--- src/rtl/mips_run_checker.sv ---
// Run monitor and result checker for the single-cycle MIPS core.
// It waits for the program to idle on NOPs or for the watchdog to expire.
// It then sweeps a window of data memory against a reference port and
// keeps a saturating pass count for each category.

// Per-category saturating pass counter, cleared when a new run starts.
module mips_run_checker_cnt #(
  parameter int CNT_W = 8
) (
  input  logic             clk,
  input  logic             rst,
  input  logic             clr,
  input  logic             inc,
  output logic [CNT_W-1:0] cnt
);
  // Count matches and hold at all-ones instead of wrapping.
  always_ff @(posedge clk or posedge rst) begin
    if (rst)                     cnt <= '0;
    else if (clr)                cnt <= '0;
    else if (inc && cnt != '1)   cnt <= cnt + 1'b1;
  end
endmodule


--- config.mk ---
export PLATFORM = ihp-sg13g2
export DESIGN_NAME = mips_run_checker_cnt
export DESIGN_NICKNAME = d
export VERILOG_FILES = /design/src/rtl/mips_run_checker.sv
export SDC_FILE = /design/constraint.sdc
export NUM_CORES = 1
export LEC_CHECK = 0
export ABC_AREA = 1
export BUFFER_PORTS_ARGS = -buffer_cell sg13g2_buf_2
export CORE_AREA = 18 18 81 84
export CTS_CLUSTER_DIAMETER = 200
export DETAILED_ROUTE_END_ITERATION = 10
export DIE_AREA = 0 0 99 102
export PLACE_DENSITY = 0.47
export SLEW_MARGIN = 40
export SYNTH_ARGS = -nofsm -noshare
export SYNTH_HDL_FRONTEND = slang
export SYNTH_SLANG_ARGS = --single-unit
--- constraint.sdc ---
create_clock -name clk -period 1.9 [get_ports clk]
set_input_delay 0.285 -clock clk [delete_from_list [all_inputs] [get_ports clk]]
set_output_delay 0.285 -clock clk [all_outputs]
set_load 0.05 [all_outputs]
==> results of run 1 <==
worst min-delay path by stage:
stage	depth (start not counted)	start	endpoint
finish	2	clr	cnt[7]$_DFFE_PP0P_
global route	2	clr	cnt[7]$_DFFE_PP0P_
CTS	2	clr	cnt[7]$_DFFE_PP0P_
detailed placement	2	cnt[7]$_DFFE_PP0P_	cnt[7]$_DFFE_PP0P_
global placement	2	cnt[7]$_DFFE_PP0P_	cnt[7]$_DFFE_PP0P_
floorplan	1	clr	cnt[7]$_DFFE_PP0P_
per-layer routing:
| metal | global-route usage (%) | up-vias | share of wire (%) |
|---|---|---|---|
| Metal4 | 0 | 0 | 0.34 |
| Metal1 | - | 227 | - |
| Metal3 | 3.419 | 6 | 42 |
| Metal5 | 0 | - | 0 |
| Metal2 | 6.206 | 171 | 57 |
kinds of logic (layout without fill, tap and decap cells):
kind of cell           Yosys count  in the layout  share of synthesized area [%]
buffers and inverters            7             22                          4.933
XOR/XNOR                         1              1                          1.794
AND/OR/NAND/NOR                 39             39                          41.48
flip-flops                       8              8                          48.43
AO/OA/AOI/OAI                    3              3                          3.363
layout make-up:
class | instances | share of cell area [%]
multi-input combinational | 43 | 40.00
sequential | 8 | 41.54
inverter | 7 | 4.231
clock buffer | 3 | 2.885
timing repair buffer | 12 | 11.35
power breakdown:
group	internal, W	switching [W]
Clock	0.0000313	0.0000387
Sequential	0.000231	0.00000222
Combinational	0.00000777	0.0000170
cells in the final DEF (no fill, tap or decap):
| master | count |
|---|---|
| sg13g2_dfrbpq_1 | 8 |
| sg13g2_nand2_1 | 13 |
| sg13g2_a21oi_1 | 3 |
| sg13g2_nand2_2 | 2 |
| sg13g2_nand3_1 | 7 |
| sg13g2_nor3_1 | 3 |
| sg13g2_buf_1 | 1 |
| sg13g2_nor2_1 | 6 |
| sg13g2_nand2b_1 | 2 |
| sg13g2_nor2b_1 | 2 |
| sg13g2_xor2_1 | 1 |
| sg13g2_inv_1 | 6 |
| sg13g2_nor3_2 | 1 |
| sg13g2_inv_2 | 1 |
| sg13g2_buf_2 | 14 |
| sg13g2_nand4_1 | 3 |
critical path: stages, from the launching register on:
cell	delay (ns)
sg13g2_dfrbpq_1	0.22
sg13g2_nand3_1	0.15
sg13g2_nor3_2	0.18
sg13g2_nand4_1	0.28
sg13g2_nand2_2	0.15
sg13g2_nand2_2	0.08
sg13g2_nand2_1	0.04
sg13g2_nand2_1	0.04
per-stage QoR:
stage	power, W	utilization [%]	worst slack [ns]	cell area (µm²)
global route	0.0003388	23.53	0.4455	943.5
detailed placement	0.0002622	22.85	0.6339	916.3
finish	0.0003281	23.53	0.6510	943.5
CTS	0.0003316	23.53	0.6198	943.5
global placement	0.0002625	22.85	0.6655	916.3
floorplan	0.0002522	-	0.6269	809.2
==> impl_metrics.ini, run 1 <==
[run_status]
outcome = complete, no violations

[floorplanning]
rows = 17
die-area_um2 = 10100
tapCellCount = 0
die_height_um = 102
die_w_um = 99
ioPinCount = 12
starting_utilization_of_the_core_area_pct = 20.18
placeableCoreArea_um2 = 4010

[logic_synthesis]
synth.most_common_cell = sg13g2_nand2_1
ys_dominant_reg_cell = sg13g2_dfrbpq_1
synth_top_cells_by_area = sg13g2_dfrbpq_1 (48%), sg13g2_nand2_1 (12%), sg13g2_nand3_1 (7.8%)
syn_nets = 62
yosysTopAreaCell = sg13g2_dfrbpq_1
synth.distinct_cells = 14
post-synth-top-area-fraction_pct = 48.43
syn_area_um2 = 809.2
ys_top_cells_by_count = sg13g2_nand2_1 (13), sg13g2_dfrbpq_1 (8), sg13g2_nand3_1 (7), sg13g2_inv_1 (6), sg13g2_nor2_1 (6)
post_synth_inst_count = 58
synth.yosys.warnings = 1
flop_and_latch_count_out_of_synthesis = 8
synth.yosys.seq_area_share_pct = 48.43
average_footprint_of_a_synthesized_cell_um2 = 13.95

[detailed_routing]
via_per_inst = 5.534
metal3RoutedLength_um = 621
drt_first_iter_violations = 25
routedLengthmetal2_um = 843
drc = 0
totalWireLength_um = 1470
drtPass1Iterations = 2
metal4_length_um = 5
wl_cell_um = 20.14
via_count = 404
ant_nets = 0

[timing]
timing.final.setup_violations = 0
timing.final.max_slew_violations = 0
finClkSkew_ns = 0.0001956
finalSetupTns_ns = 0
fmaxAchievable_ghz = 0.8006
rsz0062_at_grt = false
timing.final.crit_period_ns = 1.249
slew_headroom_pct = 89.55
drv_fanout = 0
actual_slew_at_the_worst_max_slew_pin_ns = 0.2620
worst_hold_slack_ns = 0.2831
report.final.hold_viol_count = 0
finalCritPeriodShare_pct = 65.74

[final_layout]
register_area_um2 = 391.9
multi_input_area_um2 = 377.4
fillerInstances = 301
flip_flop_count_of_the_largest_register_all_copies_and_words_added = 8
largest_registers = cnt (8)
finalNetCount = 79
syn2layout_area_growth_pct = 16.59
antenna_cells_inserted = 0
stdcell_count = 73
layout-drive-gt1-share_pct = 24.66
max_flop_register = cnt

[cts]
tritoncts_num_sinks = 8
cts_made_buffers = 3
htree_num_levels = 1
clock_tree_from_tritoncts = built
clk_latency_ns = 0.15
ctsResizeCount = 0
clk_root_buffer_cell = sg13g2_buf_2
cts_hold_buf = 0
max-clock-path-buffers = 2
clock_pin_slew_worst_setup_and_hold_paths_ns = 0.05
post-cts-setup-buffer-count = 0

[placement]
hpwl_um = 1188
place_congestion = 0.4491
post-place-cells = 70
io_buffer_count = 11

[setup_path]
timing_worst_setup_path_type = reg2reg
timing.critical_path.from = cnt[0]$_DFFE_PP0P_
critical_path.reg2reg.startpoint = cnt[0]$_DFFE_PP0P_
worst_r2r_path_depth = 7
timing.critical_path.fanout_max = 7
critPathRequiredTime_ns = 1.95
data_arrival_time_of_the_critical_path_ns = 1.29
r2r-end = cnt[3]$_DFFE_PP0P_
setup.worst_path.start_class = register
r2r_setup_slack_ns = 0.65
worstSetupEndpoint = cnt[3]$_DFFE_PP0P_
endpoint_kind = register

[flow_run]
cap_viol_max_count = 0

[power_and_ir_drop]
p_leak_nw = 191.0
power_per_cell_area_nw_per_um2 = 347.7
power.ir.vdd_worst_mv = 4.245

[global_route]
grtUsageTotal_pct = 2.336
first_pass_grt_wire_length_um = 2548
initial_antenna_violation_count = 0
grt.overflow.total = 0
maximum_number_of_pins_on_one_net_before_global_route_repair = 9
number_of_global_route_vias_before_repair = 418

[worst_hold_path]
min_path_type = in2reg
No activity file was read; power rests on OpenSTA's default activity.
==> run 2, diff against run 1 <==
--- a/config.mk
+++ b/config.mk
@@ -5,13 +5,13 @@
 export SDC_FILE = /design/constraint.sdc
 export NUM_CORES = 1
 export LEC_CHECK = 0
-export ABC_AREA = 1
+export ABC_AREA = 0
 export BUFFER_PORTS_ARGS = -buffer_cell sg13g2_buf_2
 export CORE_AREA = 18 18 81 84
 export CTS_CLUSTER_DIAMETER = 200
 export DETAILED_ROUTE_END_ITERATION = 10
 export DIE_AREA = 0 0 99 102
-export PLACE_DENSITY = 0.47
+export PLACE_DENSITY = 0.45
 export SLEW_MARGIN = 40
 export SYNTH_ARGS = -nofsm -noshare
 export SYNTH_HDL_FRONTEND = slang
==> constraint.sdc (replaced) <==
create_clock -name clk -period 1.3 [get_ports clk]
set_input_delay 0.195 -clock clk [delete_from_list [all_inputs] [get_ports clk]]
set_output_delay 0.195 -clock clk [all_outputs]
set_load 0.05 [all_outputs]
==> run 2 against run 1 <==
Effect of this change:
- global-route usage shrank 0.13 points
- synthesized area is 11% lower
- cell count decreased by 22%
- sequential share of layout area grew 4.6 points
- critical endpoint is now cnt[5]$_DFFE_PP0P_
- largest cell class unchanged
- highest routed layer unchanged
==> impl_metrics.ini, run 2 <==
[cts]
cts_hold_buf = 0
max-clock-path-buffers = 2
post-cts-setup-buffer-count = 0
clk_latency_ns = 0.15
ctsResizeCount = 0
cts_made_buffers = 3
tritoncts_num_sinks = 8
htree_num_levels = 1
clock_pin_slew_worst_setup_and_hold_paths_ns = 0.05
clk_root_buffer_cell = sg13g2_buf_2
clock_tree_from_tritoncts = built

[logic_synthesis]
synth.distinct_cells = 15
ys_top_cells_by_count = sg13g2_dfrbpq_1 (8), sg13g2_a21oi_1 (6), sg13g2_nor3_1 (6), sg13g2_inv_1 (5)
synth.most_common_cell = sg13g2_dfrbpq_1
synth.yosys.warnings = 1
post-synth-top-area-fraction_pct = 54.27
synth_top_cells_by_area = sg13g2_dfrbpq_1 (54%), sg13g2_a21oi_1 (7.5%), sg13g2_nor3_1 (7.5%)
average_footprint_of_a_synthesized_cell_um2 = 16.79
post_synth_inst_count = 43
yosysTopAreaCell = sg13g2_dfrbpq_1
syn_nets = 47
ys_dominant_reg_cell = sg13g2_dfrbpq_1
flop_and_latch_count_out_of_synthesis = 8
syn_area_um2 = 722.1
synth.yosys.seq_area_share_pct = 54.27

[detailed_routing]
drt_first_iter_violations = 28
via_count = 347
via_per_inst = 6.088
metal3RoutedLength_um = 753
topRoutingLayerUsed = Metal4
wl_cell_um = 24.67
totalWireLength_um = 1406
drc = 0
drtPass1Iterations = 2
metal4_length_um = 1
routedLengthmetal2_um = 651
ant_nets = 0

[floorplanning]
rows = 17
die-area_um2 = 10100
die_w_um = 99
starting_utilization_of_the_core_area_pct = 18.01
placeableCoreArea_um2 = 4010
die_height_um = 102
ioPinCount = 12
tapCellCount = 0

[timing]
slew_headroom_pct = 91.10
timing.final.setup_violations = 0
final.setup.worst_slack_ns = 0.4274
timing.final.crit_period_ns = 0.8726
actual_slew_at_the_worst_max_slew_pin_ns = 0.2231
finalSetupTns_ns = 0
report.final.hold_viol_count = 0
fmaxAchievable_ghz = 1.146
drv_fanout = 0
finalCritPeriodShare_pct = 67.12
finClkSkew_ns = 0.003633
rsz0062_at_grt = false
timing.final.max_slew_violations = 0

[worst_hold_path]
min_path_type = in2reg

[final_layout]
syn2layout_area_growth_pct = 17.59
finalNetCount = 63
max_flop_register = cnt
layout-drive-gt1-share_pct = 26.32
flip_flop_count_of_the_largest_register_all_copies_and_words_added = 8
mostFrequentLayoutCell = sg13g2_buf_2
layout.cells.most_common_list = sg13g2_buf_2 (14), sg13g2_dfrbpq_1 (8), sg13g2_a21oi_1 (6), sg13g2_nor3_1 (6), sg13g2_inv_1 (5)
largest_registers = cnt (8)
antenna_cells_inserted = 0

[global_route]
initial_antenna_violation_count = 0
first_pass_grt_wire_length_um = 2275
grt.overflow.total = 0
number_of_global_route_vias_before_repair = 368
maximum_number_of_pins_on_one_net_before_global_route_repair = 9
grtUsageTotal_pct = 2.211

[setup_path]
critPathRequiredTime_ns = 1.32
critical_path.max_stage_delay_ns = 0.26
setup.worst_path.start_class = register
critical_path.cell_chain = nand4_1, nor3_1, a221oi_1
critPathSlowestCell = sg13g2_dfrbpq_1
timing_worst_setup_path_type = reg2reg
endpoint_kind = register
data_arrival_time_of_the_critical_path_ns = 0.90
timing.critical_path.fanout_max = 6

[power_and_ir_drop]
power_per_cell_area_nw_per_um2 = 551.9
p_leak_nw = 199.0
power.ir.vdd_worst_mv = 2.894

[placement]
io_buffer_count = 11
dp_worst_setup_slack_ns = 0.4324
place_congestion = 0.4771

[run_status]
outcome = complete, no violations

[flow_run]
cap_viol_max_count = 0
[run 2: cell type report]
cell class	count	area [µm²]
Fill cell	289	3161
Sequential cell	8	391.9
Multi-Input combinational cell	30	303.0
Timing Repair Buffer	11	99.79
Clock buffer	3	27.22
Inverter	5	27.22
[run 2: routing by layer]
metal	vias to the layer above	track usage [%]
Metal1	190	-
Metal2	155	4.372
Metal3	2	4.422
Metal4	0	0
Metal5	-	0
[run 2: final timing paths]
kind	start	end	slack, ns	cells after the start
min in group asynchronous	rst	cnt[1]$_DFFE_PP0P_	0.43	2
max in group asynchronous	rst	cnt[5]$_DFFE_PP0P_	0.85	2
worst max-delay path	cnt[1]$_DFFE_PP0P_	cnt[5]$_DFFE_PP0P_	0.43	3
worst min register to register	cnt[6]$_DFFE_PP0P_	cnt[6]$_DFFE_PP0P_	0.32	2
worst max register to register	cnt[1]$_DFFE_PP0P_	cnt[5]$_DFFE_PP0P_	0.43	3
worst min-delay path	clr	cnt[1]$_DFFE_PP0P_	0.21	2
[run 2: power breakdown]
| group | internal, W | switching, W |
|---|---|---|
| Sequential | 0.000337 | 0.00000473 |
| Combinational | 0.00000823 | 0.0000185 |
| Clock | 0.0000457 | 0.0000539 |
| Total | 0.000391 | 0.0000772 |
[run 2: kinds of logic after synthesis]
group	count (synthesis)	share of synthesized area (%)
simple gates	22	30.40
flops	8	54.27
compound gates	7	9.548
buf+inv	5	3.769
xor+xnor	1	2.010
[run 2: per-stage QoR]
step | util (%) | hold slack, ns | area [µm²] | instances | power (W)
after floorplan | - | 0.2477 | 722.1 | 43 | 0.0003618
after global placement | 20.50 | 0.3135 | 821.9 | 54 | 0.0003746
after detailed placement | 20.50 | 0.3151 | 821.9 | 54 | 0.0003745
after CTS | 21.18 | 0.2120 | 849.1 | 57 | 0.0004724
after global routing | 21.18 | 0.2179 | 849.1 | 57 | 0.0004853
final | 21.18 | 0.2135 | 849.1 | 57 | 0.0004686
[run 2: worst max-delay path, delay by kind of cell, from the launching register on]
family             cells  cell delay (ns)
DFF                    1             0.26
AOI/OAI and AO/OA      1             0.11
and+or+nand+nor        2             0.38
==> run 3, diff against run 2 <==
--- a/config.mk
+++ b/config.mk
@@ -11,7 +11,7 @@
 export CTS_CLUSTER_DIAMETER = 200
 export DETAILED_ROUTE_END_ITERATION = 10
 export DIE_AREA = 0 0 99 102
-export PLACE_DENSITY = 0.45
+export PLACE_DENSITY = 0.46
 export SLEW_MARGIN = 40
 export SYNTH_ARGS = -nofsm -noshare
 export SYNTH_HDL_FRONTEND = slang
==> constraint.sdc (replaced) <==
create_clock -name clk -period 0.8 [get_ports clk]
set_input_delay 0.12 -clock clk [delete_from_list [all_inputs] [get_ports clk]]
set_output_delay 0.12 -clock clk [all_outputs]
set_load 0.05 [all_outputs]
==> run 3 against run 2 <==
Effect of this change:
- global-route usage rose by 0.19 points
- sequential power rose by 63%
- the run now ends with negative setup slack unresolved
- clock skew is 0.0011 ns lower
- sequential cell count did not move
- non-clock buffer count up 9
- design area is 13% higher
- clock-buffer cell count unchanged
- critical path depth stayed put
- worst hold slack worse by 0.071 ns
- routed wire length is 8.1% higher
- clock power up 57%
- sequential share of layout area fell by 3.6 points
==> impl_metrics.ini, run 3 (synthesized netlist as in run 2, its figures left out) <==
[cts]
htree_num_levels = 1
clock_tree_from_tritoncts = built
cts_made_buffers = 3
clk_root_buffer_cell = sg13g2_buf_2
clock_pin_slew_worst_setup_and_hold_paths_ns = 0.05
tritoncts_num_sinks = 8
max-clock-path-buffers = 2
clk_latency_ns = 0.15
cts_hold_buf = 0

[power_and_ir_drop]
power.ir.vdd_worst_mv = 2.138
intPower_w = 0.0006433
total_power_w = 0.0007651
power.share.switching_pct = 15.89
p_leak_nw = 192.7
power.share.sequential_pct = 72.8
power_per_cell_area_nw_per_um2 = 800.2
power.net_switching_w = 0.0001216
share_clk_of_total_power_pct = 20.5
pwr-share-comb_pct = 6.7

[worst_hold_path]
min_path_type = in2reg
worst_hold_startpoint = clr

[final_layout]
mostFrequentLayoutCell = sg13g2_buf_2
syn2layout_area_growth_pct = 32.41
postLayoutCellArea_um2 = 956.2
antenna_cells_inserted = 0
largest_registers = cnt (8)
postLayoutCoreUtil_pct = 23.85
max_flop_register = cnt
layout-drive-gt1-share_pct = 42.42
flip_flop_count_of_the_largest_register_all_copies_and_words_added = 8
fillerInstances = 288
finalNetCount = 72
multi_input_area_um2 = 328.4
register_area_um2 = 406.4
layout.cells.most_common_list = sg13g2_buf_2 (15), sg13g2_dfrbpq_2 (8), sg13g2_buf_1 (8)

[global_route]
initial_antenna_violation_count = 0
maximum_number_of_pins_on_one_net_before_global_route_repair = 9
grtUsageTotal_pct = 2.399
number_of_global_route_vias_before_repair = 398
first_pass_grt_wire_length_um = 2440
grt.overflow.total = 0

[timing]
final.setup.worst_slack_ns = -0.01632
timing.final.max_slew_violations = 0
report.final.hold_viol_count = 0
actual_slew_at_the_worst_max_slew_pin_ns = 0.2416
slew_headroom_pct = 90.36
timing.final.crit_period_ns = 0.8163
finClkSkew_ns = 0.002572
finalCritPeriodShare_pct = 102.0
finalSetupTns_ns = -0.01632
drv_fanout = 0
worst_hold_slack_ns = 0.1424
rsz0062_at_grt = true
timing.final.setup_violations = 1
fmaxAchievable_ghz = 1.225

[setup_path]
timing.critical_path.fanout_max = 3
critPathRequiredTime_ns = 0.82
data_arrival_time_of_the_critical_path_ns = 0.84
setup.worst_path.start_class = register
endpoint_kind = register
timing.critical_path.from = cnt[0]$_DFFE_PP0P_
critical_path.reg2reg.startpoint = cnt[0]$_DFFE_PP0P_
timing_worst_setup_path_type = reg2reg

[floorplanning]
placeableCoreArea_um2 = 4010
ioPinCount = 12
die_w_um = 99
die_height_um = 102
tapCellCount = 0
starting_utilization_of_the_core_area_pct = 18.01
rows = 17
die-area_um2 = 10100

[flow_run]
cap_viol_max_count = 0

[detailed_routing]
via_per_inst = 5.848
drt_first_iter_violations = 13
drtPass1Iterations = 4
totalWireLength_um = 1520
via_count = 386
wl_cell_um = 23.03
drc = 0
ant_nets = 0

[run_status]
outcome = finished with violations
violations = negative setup slack

[placement]
io_buffer_count = 11
place_congestion = 0.4605
dpl-instance-area_um2 = 894.5
hpwl_um = 1191
[run 3: repair_timing]
item | CTS | global route
resized for setup | 2 | 3
pin swaps | 1 | 4
endpoints found under the setup margin | 1 | 4
setup buffers | 0 | 1
hold endpoints to repair | 0 | 0
[run 3: metrics by stage]
stage / std cells / worst slack, ns
after floorplan: 43 / -0.04014
after global placement: 62 / 0.03398
after detailed placement: 62 / 0.002136
after CTS: 65 / 0.002173
after global routing: 66 / -0.04284
final: 66 / -0.01632
[run 3: metal layers]
| metal | global-route usage, % | up-vias | wire (µm) |
|---|---|---|---|
| Metal2 | 5.454 | 171 | 719 |
| Metal1 | - | 209 | - |
| Metal5 | 0 | - | 0 |
| Metal4 | 0 | 0 | 54 |
| Metal3 | 4.236 | 6 | 746 |
[run 3: path summary, 6_finish.rpt]
path | endpoint | slack, ns | cells after the start
min | cnt[1]$_DFFE_PP0P_ | 0.14 | 2
max in group asynchronous | cnt[3]$_DFFE_PP0P_ | 0.42 | 2
max reg2reg | cnt[5]$_DFFE_PP0P_ | -0.02 | 3
min reg2reg | cnt[7]$_DFFE_PP0P_ | 0.33 | 2
max | cnt[5]$_DFFE_PP0P_ | -0.02 | 3
min in group asynchronous | cnt[0]$_DFFE_PP0P_ | 0.35 | 2
[run 3: power groups by stage]
stage	Clock, W	Combinational [W]	Sequential (W)
2_1_floorplan	0	0.0000119	0.000580
3_3_place_gp	0	0.0000525	0.000565
3_5_place_dp	0	0.0000525	0.000565
4_1_cts	0.000166	0.0000526	0.000557
5_1_grt	0.000190	0.0000574	0.000556
6_report	0.000157	0.0000515	0.000557
[run 3: area by class of cell]
class	count	share of cell area [%]
flip-flops and latches	8	42.50
clock buffers	3	2.846
inverters	5	2.846
multi-input cells	30	34.35
repair buffers	20	17.46
[run 3: worst max-delay path, stage by stage (launching register included)]
cell             delay, ns
sg13g2_dfrbpq_2       0.20
sg13g2_nand4_1        0.23
sg13g2_nor3_2         0.15
sg13g2_a221oi_1       0.11
